<file path="src/rtl/simple_spi.sv">
// Mode-0 SPI master (CPOL=0, CPHA=0, MSB first) with a programmable transfer
// length of 1..reg_width bits; each serial bit spans two sys_clk cycles.
module simple_spi #(
  parameter int reg_width = 16
) (
  input  logic                 sys_clk,
  input  logic                 rst,
  input  logic                 t_begin,
  input  logic [reg_width-1:0] data_in,
  input  logic [reg_width:0]   t_size,
  output logic [reg_width-1:0] data_out,
  output logic                 cs,
  output logic                 spi_clk,
  output logic                 mosi,
  input  logic                 miso
);

  localparam int CW = $clog2(reg_width + 1);

  typedef enum logic [1:0] {
    IDLE,
    TRANSFER,
    FINISH
  } state_t;

  state_t               state_q, state_d;
  logic [reg_width-1:0] tx_q, tx_d;
  logic [reg_width-1:0] rx_q, rx_d;
  logic [reg_width-1:0] dout_q, dout_d;
  logic [CW-1:0]        bits_q, bits_d;
  logic [CW-1:0]        len_q, len_d;
  logic                 cs_q, cs_d;
  logic                 sclk_q, sclk_d;
  logic                 mosi_q, mosi_d;

  logic [CW-1:0]        eff_len;
  logic [CW-1:0]        shamt;
  logic [reg_width-1:0] tx_start;

  // Oversized requests clamp to the register width; the transmit word is
  // left-aligned so the first bit to send always sits in the MSB.
  assign eff_len  = (t_size > (reg_width + 1)'(reg_width)) ? CW'(reg_width) : t_size[CW-1:0];
  assign shamt    = CW'(reg_width) - eff_len;
  assign tx_start = data_in << shamt;

  always_comb begin
    state_d = state_q;
    tx_d    = tx_q;
    rx_d    = rx_q;
    dout_d  = dout_q;
    bits_d  = bits_q;
    len_d   = len_q;
    cs_d    = cs_q;
    sclk_d  = sclk_q;
    mosi_d  = mosi_q;
    case (state_q)
      IDLE: begin
        cs_d   = 1'b1;
        sclk_d = 1'b0;
        mosi_d = 1'b0;
        if (t_begin && (eff_len != '0)) begin
          tx_d    = tx_start;
          len_d   = eff_len;
          rx_d    = '0;
          bits_d  = '0;
          cs_d    = 1'b0;
          mosi_d  = tx_start[reg_width-1];
          state_d = TRANSFER;
        end
      end
      TRANSFER: begin
        if (!sclk_q) begin
          sclk_d = 1'b1;
          rx_d   = {rx_q[reg_width-2:0], miso};
          bits_d = bits_q + CW'(1);
        end else begin
          sclk_d = 1'b0;
          if (bits_q == len_q) begin
            state_d = FINISH;
          end else begin
            // Rotate rather than shift so every transmit bit stays live.
            tx_d   = {tx_q[reg_width-2:0], tx_q[reg_width-1]};
            mosi_d = tx_q[reg_width-2];
          end
        end
      end
      FINISH: begin
        cs_d    = 1'b1;
        sclk_d  = 1'b0;
        mosi_d  = 1'b0;
        dout_d  = rx_q;
        state_d = IDLE;
      end
      default: begin
        state_d = IDLE;
      end
    endcase
  end

  always_ff @(posedge sys_clk) begin
    if (!rst) begin
      state_q <= IDLE;
      tx_q    <= '0;
      rx_q    <= '0;
      dout_q  <= '0;
      bits_q  <= '0;
      len_q   <= '0;
      cs_q    <= 1'b1;
      sclk_q  <= 1'b0;
      mosi_q  <= 1'b0;
    end else begin
      state_q <= state_d;
      tx_q    <= tx_d;
      rx_q    <= rx_d;
      dout_q  <= dout_d;
      bits_q  <= bits_d;
      len_q   <= len_d;
      cs_q    <= cs_d;
      sclk_q  <= sclk_d;
      mosi_q  <= mosi_d;
    end
  end

  assign data_out = dout_q;
  assign cs       = cs_q;
  assign spi_clk  = sclk_q;
  assign mosi     = mosi_q;

endmodule

</file>
<file path="config.mk">
export PLATFORM = ihp-sg13g2
export DESIGN_NAME = simple_spi
export DESIGN_NICKNAME = d
export VERILOG_FILES = /design/src/rtl/simple_spi.sv
export SDC_FILE = /design/constraint.sdc
export NUM_CORES = 1
export LEC_CHECK = 0
export ABC_AREA = 1
export BUFFER_PORTS_ARGS = -buffer_cell sg13g2_buf_2
export CAP_MARGIN = 10
export CORE_MARGIN = 25
export CORE_UTILIZATION = 45
export DETAILED_ROUTE_END_ITERATION = 10
export GPL_TIMING_DRIVEN = 0
export HOLD_SLACK_MARGIN = 0.02
export PLACE_DENSITY_LB_ADDON = 0.3
export SLEW_MARGIN = 20
export SYNTH_ARGS = -nofsm -noshare
export SYNTH_HDL_FRONTEND = slang
export SYNTH_SLANG_ARGS = --single-unit
</file>
<file path="constraint.sdc">
create_clock -name sys_clk -period 2.2 [get_ports sys_clk]
set_clock_uncertainty 0.2 [all_clocks]
set_input_delay 0.44 -clock sys_clk [delete_from_list [all_inputs] [get_ports sys_clk]]
set_output_delay 0.44 -clock sys_clk [all_outputs]
set_load 0.02 [all_outputs]
</file>
==> impl_metrics.tcl, run 1 <==
set metrics [dict create \
    layout_common_cells "nand2_1, buf_2, dfrbpq_1, tiehi, o21ai_1" \
    grt_use_total_pct 6.345 \
    drive_gt1_share_pct 18.09 \
    slew_headroom_pct 89.79 \
    fin_cells 619 \
    ir_worst_vdd_uv 8589 \
    hold_violations 0 \
    path_buf_inv 4 \
    wl_metal3_um 6220 \
    synth_top_area_share_pct 47.51 \
    p_seq_share_pct 59.3 \
    p_leak_uw 0.4048 \
    total_power_uw 2802 \
    end_kind "flop" \
    drv_fanout 1 \
    period_minus_slack_ns 2.021 \
    grt_start_max_net_pins 17 \
    yosysTopAreaCell "dfrbpq_1" \
    gr-total-overflow 0 \
    antenna_cells 0 \
    drv_cap 0 \
    max_stage_delay_ns 0.15 \
    arrival_ns 2.01 \
    first_pass_iters 4 \
    critical-path-slowest-cell "buf_2" \
    clkPwrFrac_pct 30.7 \
    worstPathCellList "buf_2 > nor2_2 > nand2_2 > nor2_2 > nand3_1 > nor2b_2 > buf_2 > nand2_1 > nand2_1 > buf_2 > buf_1 > nand2_1 > nand3_1 > nand3_1 > nand3_1 > nand2_1 > a21oi_1" \
    drtAntennaViolNets 0 \
    drt-metal2-wl_um 6707 \
    hold_buffers 0 \
    setup_viol 0 \
    die_w_um 170.2 \
    crit_family "simple AND/OR/NAND/NOR gates" \
    fin_nets 657 \
    areaGrowthSynthToFinish_pct 23.96 \
    top_layer_used "Metal4" \
    wl_per_cell_um 21.54 \
    drt-initial-drc-count 181 \
    tap_cells 0 \
    htreeDepth 4 \
    start_kind "input pin" \
    combPwrFrac_pct 10.1 \
    dp_hpwl_um 10680 \
    rsz0062_at_grt "no" \
    slew_violations 0 \
    yosys_warnings 1 \
    fin_setup_tns_ns 0 \
    vias 3422 \
    initial_core_util_pct 46.39 \
    grt_first_pass_wirelength_um 21280 \
    fin_crit_sh_pct 91.87 \
    cts-root-buf "buf_4" \
    clk_pin_slew_worst_paths_ns 0.03 \
    syn_avg_cell_area_um2 14.19 \
    die_y_um 170.2 \
    row_count 31 \
    worst_slack_ns 0.1790 \
    clock_sinks 63 \
    p_sw_uw 508.9 \
    dieArea_um2 28950 \
    fp.coreArea_um2 14010 \
    final_common_cell "nand2_1" \
    synth_area_leaders "dfrbpq_1, nand2_1, o21ai_1" \
    cts_tree "built" \
    io_pins 56 \
    routabilityCongestion 0.5332 \
    p_int_uw 2293 \
    ys_types 29 \
    netSwitchingFraction_pct 18.16 \
    dp_slack_ns -0.2356 \
    cts_buffers 17 \
    io_buffers 55 \
    max-clock-path-buffers 2 \
    crit_type "in2reg" \
    powerDensity_nw_per_um2 347.9 \
    routed_wl_um 13340 \
    dp_cells 598 \
    crit_path_max_fanout 8 \
    drc_errors 0 \
    syn_inst 458 \
    worstPathRequired_ns 2.19 \
    grt_pass1_vias 3485 \
    min_path_type "reg2reg" \
    violations "fanout limit" \
    clkLatencyLatePin_ns 0.32 \
    tightestPinTransition_ns 0.2559 \
    status "finished, violations left" \
    ys_ff_latch 63 \
    wl_metal4_um 406 \
    syn_area_um2 6497 \
    antenna_found_initial 0 \
    vias_per_cell 5.528 \
    seq_area_frac_synth_pct 47.51 \
    max_freq_mhz 494.8 \
]
==> final cells by class <==
cell class / count / area (um2)
clock buffer: 17 / 391.9
clock inverter: 1 / 5.443
multi-input combinational: 330 / 2923
timing repair buffer: 81 / 700.4
fill: 814 / 5951
inverter: 40 / 226.8
buffer: 24 / 263.1
tie: 63 / 457.2
sequential: 63 / 3086
==> metal layers <==
metal / global-route usage [%] / up-vias
Metal1: - / 1842
Metal2: 15.35 / 1505
Metal3: 10.45 / 75
Metal4: 0.1094 / 0
Metal5: 0 / -
==> tightest hold or removal path, stage by stage, from the launching register on <==
cell and delay, ns:
dfrbpq_1 0.18, inv_1 0.03, a21oi_1 0.05
==> power groups by stage <==
stage | Combinational (uW) | Clock, uW | Sequential [uW]
finish | 282 | 860 | 1660
global route | 315 | 927 | 1660
CTS | 278 | 878 | 1660
detailed placement | 276 | 0 | 1670
global placement | 260 | 0 | 1670
floorplan | 180 | 0 | 1670
==> logic make-up after synthesis <==
kind of cell	after synthesis	share of synthesized area [%]
simple gates	185	23.18
compound gates	138	20.09
buf+inv	64	7.541
flops	63	47.51
xor+xnor	7	1.564
other cells	1	0.1117
==> through the flow <==
stage | hold WS [ns] | utilization, % | instance area [um2]
3_3_place_gp | 0.08352 | 53.17 | 7446
4_1_cts | 0.09574 | 57.20 | 8011
5_1_grt | 0.1088 | 57.51 | 8054
2_1_floorplan | 0.06620 | - | 6947
6_report | 0.09439 | 57.51 | 8054
3_5_place_dp | 0.08773 | 54.36 | 7613
==> what timing repair did <==
item / 4_1_cts / 5_1_grt
resized for setup: 0 / 5
setup buffers: 0 / 3
endpoints found under the setup margin: 0 / 26
==> state kept, by name, summed over array words and instances, names as in the netlist <==
| name | count |
|---|---|
| data_out | 16 |
| rx_q | 16 |
| tx_q | 16 |
| bits_q | 5 |
| len_q | 5 |
| state_q | 2 |
| cs | 1 |
| mosi | 1 |
| spi_clk | 1 |
==> synth_stat cells (all sizes together) <==
cell type,instances
o21ai,57
a22oi,25
inv,40
nor4,1
and2,3
nand2,84
a21oi,55
nand4,4
nor2,53
buf,24
nand2b,6
xor2,2
a21o,1
xnor2,5
nor2b,9
tiehi,1
nor3,6
nand3,19
dfrbpq,63
==> worst paths after layout <==
path / start / end / slack (ns) / cells after the start
max: t_size[14] / mosi / 0.18 / 17
max reg2reg: state_q[0] / rx_q[9] / 0.27 / 13
min: rx_q[15] / data_out[15] / 0.09 / 2
min reg2reg: rx_q[15] / data_out[15] / 0.09 / 2
Note: power is estimated with default switching activity, not from simulation.
==> run 2, diff against run 1 <==
--- a/config.mk
+++ b/config.mk
@@ -9,12 +9,11 @@
 export BUFFER_PORTS_ARGS = -buffer_cell sg13g2_buf_2
 export CAP_MARGIN = 10
 export CORE_MARGIN = 25
-export CORE_UTILIZATION = 45
+export CORE_UTILIZATION = 30
 export DETAILED_ROUTE_END_ITERATION = 10
 export GPL_TIMING_DRIVEN = 0
 export HOLD_SLACK_MARGIN = 0.02
 export PLACE_DENSITY_LB_ADDON = 0.3
-export SLEW_MARGIN = 20
 export SYNTH_ARGS = -nofsm -noshare
 export SYNTH_HDL_FRONTEND = slang
 export SYNTH_SLANG_ARGS = --single-unit
==> run 2 against run 1 <==
Critical endpoint is now tx_q[14]. Final cell count is 1.6% higher. First-iteration DRC count is 35% lower. Register-to-register slack hardly changed. Critical path type unchanged. Fmax is 3.5% lower. Non-clock buffer count is 10 higher. Clock power is 74% higher. Combinational power hardly changed. Wire length is 3.2% higher. The flow still finishes with violations (fanout limit). Critical path depth stayed put.
==> impl_metrics.tcl, run 2 (synthesis gave the netlist of run 1 again) <==
set metrics [dict create \
    worstPathRequired_ns 2.16 \
    start_kind "input pin" \
    row_count 38 \
    drc_errors 0 \
    end_kind "flop" \
    hold_violations 0 \
    vias 3406 \
    grt_start_max_net_pins 17 \
    hold_buffers 0 \
    max_freq_mhz 477.5 \
    clkPwrFrac_pct 43.5 \
    die_y_um 197.2 \
    fin_nets 667 \
    period_minus_slack_ns 2.094 \
    grt_use_total_pct 4.816 \
    netSwitchingFraction_pct 17.63 \
    dp_hpwl_um 11080 \
    dp_cells 598 \
    grt_first_pass_wirelength_um 21660 \
    nFillCells 1344 \
    layout_common_cells "nand2_1, dfrbpq_1, tiehi, buf_2, o21ai_1" \
    arrival_ns 2.06 \
    crit_path_max_fanout 8 \
    p_sw_uw 607.0 \
    grt_pass1_vias 3538 \
    initial_core_util_pct 30.90 \
    fin_cells 629 \
    cts-root-buf "buf_8" \
    die_w_um 197.2 \
    crit_path_frequent_cell "nor2_2" \
    routed_wl_um 13770 \
    p_leak_uw 0.8255 \
    dieArea_um2 38870 \
    critical-path-slowest-cell "buf_1" \
    setup.worst_path.start "t_size[14]" \
    antenna_cells 0 \
    p_int_uw 2835 \
    tap_cells 0 \
    wl_per_cell_um 21.88 \
    tightestPinTransition_ns 0.2855 \
    max-clock-path-buffers 2 \
    drv_cap 0 \
    slew_violations 0 \
    fin_crit_sh_pct 95.19 \
    clk_pin_slew_worst_paths_ns 0.03 \
    drt-initial-drc-count 117 \
    io_pins 56 \
    setup_viol 0 \
    ir_worst_vdd_uv 6519 \
    areaGrowthSynthToFinish_pct 30.75 \
    violations "fanout limit" \
    clkLatencyLatePin_ns 0.29 \
    combPwrFrac_pct 8.2 \
    vias_per_cell 5.415 \
    worstPathCellList "buf_2 > nor2_2 > nand2_2 > nor2_2 > nand3_1 > nor2b_2 > buf_4 > nor2_1 > nor2_2 > buf_8 > buf_1 > nand2_1 > o21ai_1 > a21oi_2 > nor2_1 > a21oi_1 > a21oi_1" \
    gr-total-overflow 0 \
    drive_gt1_share_pct 17.97 \
    first_pass_iters 5 \
    cts_tree "built" \
    max_stage_delay_ns 0.15 \
    p_seq_share_pct 48.2 \
    hold_path_startpoint "len_q[0]" \
    status "finished, violations left" \
    drtAntennaViolNets 0 \
    powerDensity_nw_per_um2 405.3 \
    rsz0062_at_grt "no" \
    cts_buffers 17 \
    fin_setup_tns_ns 0 \
    drv_fanout 1 \
    io_buffers 55 \
    slew_headroom_pct 88.61 \
    crit_family "simple AND/OR/NAND/NOR gates" \
    final_common_cell "nand2_1" \
    fp.coreArea_um2 21030 \
    reg2reg_from "state_q[0]" \
    crit_type "in2reg" \
    htreeDepth 4 \
    routabilityCongestion 0.5329 \
    antenna_found_initial 0 \
    min_path_type "reg2reg" \
    path_buf_inv 4 \
    clock_sinks 63 \
]
[run 2: cell types whose count changed in the layout (fill, tap and decap cells not counted), sizes merged]
cell,delta
buf,+10
[run 2: through the flow]
stage | hold slack, ns | area, um2 | worst slack (ns) | utilization [%] | total power (uW)
detailed placement | 0.09041 | 7613 | -0.2924 | 36.20 | 1952
CTS | 0.09758 | 8368 | 0.007411 | 39.79 | 3466
global placement | 0.08932 | 7446 | -0.06291 | 35.41 | 1937
floorplan | 0.06620 | 6947 | 0.3194 | - | 1854
global route | 0.1149 | 8495 | 0.003483 | 40.40 | 3551
finish | 0.09825 | 8495 | 0.1059 | 40.40 | 3443
[run 2: layer usage]
metal | global-route usage [%] | routed length (um)
Metal5 | 0 | 0
Metal3 | 8.102 | 6458
Metal4 | 0 | 157
Metal2 | 11.51 | 7149
[run 2: area by class of cell]
class	count	area, um2	share of cell area, %
flip-flops and latches	63	3086	36.33
multi-input cells	330	2928	34.47
repair buffers	91	778.4	9.163
clock buffers	17	749.3	8.821
tie cells	63	457.2	5.382
plain buffers	24	263.1	3.097
inverters	40	226.8	2.670
clock inverters	1	5.443	0.06408
[run 2: timing repair]
item,4_1_cts,5_1_grt
setup buffers,0,13
resized for setup,0,7
setup endpoints to repair,0,30
[run 2: path summary, 6_finish.rpt]
kind                            slack [ns]  depth (start not counted)        to
worst min register to register         0.1                          2  len_q[0]
worst max-delay path                  0.11                         17  tx_q[14]
worst min-delay path                   0.1                          2  len_q[0]
worst max register to register        0.28                         13   rx_q[1]
[run 2: power groups by stage]
stage	registers [uW]	logic, uW	clock network, uW
detailed placement	1670	278	0
finish	1660	284	1500
global route	1670	318	1570
floorplan	1670	180	0
global placement	1670	264	0
CTS	1660	280	1530
[run 2: tightest hold or removal path, cell delays in order (launching register included)]
cell,delay [ns]
dfrbpq_1,0.18
inv_1,0.03
a21oi_1,0.05
==> run 3, diff against run 2 <==
--- a/config.mk
+++ b/config.mk
@@ -13,7 +13,7 @@
 export DETAILED_ROUTE_END_ITERATION = 10
 export GPL_TIMING_DRIVEN = 0
 export HOLD_SLACK_MARGIN = 0.02
-export PLACE_DENSITY_LB_ADDON = 0.3
+export PLACE_DENSITY_LB_ADDON = 0.12
 export SYNTH_ARGS = -nofsm -noshare
 export SYNTH_HDL_FRONTEND = slang
 export SYNTH_SLANG_ARGS = --single-unit
==> run 3 against run 2 <==
The run still ends with fanout limit unresolved. Core utilization unchanged. Combinational power is 2% higher. Critical endpoint unchanged. First-iteration DRC count up 11%. Final cell count decreased by 0.32%. Clock power is essentially flat. Fmax grew 3.3%. Total power up 0.18%. Largest power group unchanged. Critical path depth unchanged.
==> impl_metrics.tcl, run 3 (synthesis gave the netlist of run 1 again) <==
set metrics [dict create \
    initial_core_util_pct 30.90 \
    clkPwrFrac_pct 43.4 \
    worst_hold_path.endpoint "len_q[0]" \
    end_kind "flop" \
    cts_buffers 17 \
    tightestPinTransition_ns 0.2637 \
    clock_sinks 63 \
    start_kind "input pin" \
    fin_cells 627 \
    hold_buffers 0 \
    holdWs_ns 0.09929 \
    min_path_type "reg2reg" \
    grt_first_pass_wirelength_um 22540 \
    p_seq_share_pct 48.2 \
    vias_per_cell 5.333 \
    worstPathCellList "buf_2 > nor2_2 > nand2_2 > nor2_2 > nand3_1 > nor2b_2 > buf_4 > nor2_1 > nor2_2 > buf_8 > buf_2 > nand2_1 > o21ai_1 > a21oi_2 > nor2_1 > a21oi_1 > a21oi_1" \
    crit_path_frequent_cell "nor2_2" \
    critical-path-slowest-cell "nand3_1" \
    routed_wl_um 14520 \
    dp_hpwl_um 11750 \
    areaGrowthSynthToFinish_pct 30.75 \
    violations "fanout limit" \
    fin_setup_tns_ns 0 \
    reg2reg_from "state_q[0]" \
    ff2ff_setup_slack_ns 0.30 \
    row_count 38 \
    io_pins 56 \
    drv_cap 0 \
    setup_viol 0 \
    powerDensity_nw_per_um2 406.0 \
    io_buffers 55 \
    clkLatencyLatePin_ns 0.30 \
    fp.coreArea_um2 21030 \
    cts_tree "built" \
    netSwitchingFraction_pct 17.64 \
    die_y_um 197.2 \
    status "finished, violations left" \
    fin_crit_sh_pct 92.17 \
    drt-initial-drc-count 130 \
    htreeDepth 4 \
    reg2reg_to "rx_q[10]" \
    ir_worst_vdd_uv 6679 \
    max_freq_mhz 493.1 \
    rsz0062_at_grt "yes" \
    die_w_um 197.2 \
    min_path_cells 2 \
    final_common_cell "nand2_1" \
    total_power_uw 3449 \
    slew_violations 0 \
    slew_headroom_pct 89.48 \
    drv_fanout 1 \
    reg2reg_depth 13 \
    p_leak_uw 0.8183 \
    wl_per_cell_um 23.16 \
    routabilityCongestion 0.5460 \
    tap_cells 0 \
    post-route-util_pct 40.40 \
    gr-total-overflow 0 \
    drtAntennaViolNets 0 \
    cts-root-buf "buf_8" \
    hold_violations 0 \
    grt_start_max_net_pins 17 \
    vias 3344 \
    hold_path_startpoint "len_q[0]" \
    antenna_cells 0 \
    drc_errors 0 \
    period_minus_slack_ns 2.028 \
    p_int_uw 2840 \
    first_pass_iters 4 \
    grt_pass1_vias 3489 \
    combPwrFrac_pct 8.4 \
    dp_cells 598 \
    crit_path_max_fanout 8 \
    crit_type "in2reg" \
    p_sw_uw 608.4 \
    clk_pin_slew_worst_paths_ns 0.03 \
    grt_use_total_pct 5.123 \
    dieArea_um2 38870 \
    arrival_ns 1.99 \
    worstPathRequired_ns 2.16 \
    fin_nets 665 \
    max-clock-path-buffers 2 \
    antenna_found_initial 0 \
    max_stage_delay_ns 0.15 \
    drive_gt1_share_pct 18.82 \
    layout_common_cells "nand2_1, buf_2, dfrbpq_1, tiehi, o21ai_1" \
]
[run 3: timing repair]
action / 4_1_cts / 5_1_grt
setup endpoints to repair: 10 / 25
gates resized for setup: 2 / 12
pin swaps: 0 / 5
setup buffers: 0 / 11
[run 3: worst max path at each step]
stage | from | to | slack [ns] | cells after the start
floorplan | t_size[14] | tx_q[13] | 0.32 | 13
global placement | t_size[14] | tx_q[14] | -0.10 | 15
detailed placement | t_size[14] | tx_q[6] | -0.31 | 17
CTS | t_size[14] | tx_q[9] | 0.02 | 15
global route | t_size[14] | tx_q[14] | -0.01 | 17
finish | t_size[14] | tx_q[14] | 0.17 | 17
[run 3: layout make-up]
| class | count | area (um2) |
|---|---|---|
| Buffer | 24 | 263.1 |
| Clock buffer | 17 | 749.3 |
| Clock inverter | 1 | 5.443 |
| Fill cell | 1389 | 12530 |
| Inverter | 40 | 228.6 |
| Multi-Input combinational cell | 330 | 2928 |
| Sequential cell | 63 | 3086 |
| Tie cell | 63 | 457.2 |
| Timing Repair Buffer | 89 | 776.6 |
[run 3: power groups by stage]
stage                     registers, uW  logic [uW]  clock network, uW
final                              1660         291               1500
after global routing               1670         328               1580
after CTS                          1660         285               1530
after detailed placement           1680         283                  0
after global placement             1670         270                  0
after floorplan                    1670         180                  0
[run 3: metrics by stage]
step | setup slack [ns] | area (um2)
6_report | 0.1722 | 8495
3_5_place_dp | -0.3107 | 7613
3_3_place_gp | -0.1044 | 7446
5_1_grt | -0.01407 | 8495
2_1_floorplan | 0.3194 | 6947
4_1_cts | 0.02497 | 8373
[run 3: critical path: cells and delay by family]
family | cells | cell delay [ns]
compound gates | 4 | 0.33
buf+inv | 4 | 0.42
simple gates | 9 | 0.80
[run 3: routing by layer]
metal / GRT usage, % / routed length [um]
Metal4: 0 / 52
Metal3: 8.951 / 7092
Metal2: 11.82 / 7376
Metal5: 0 / 0
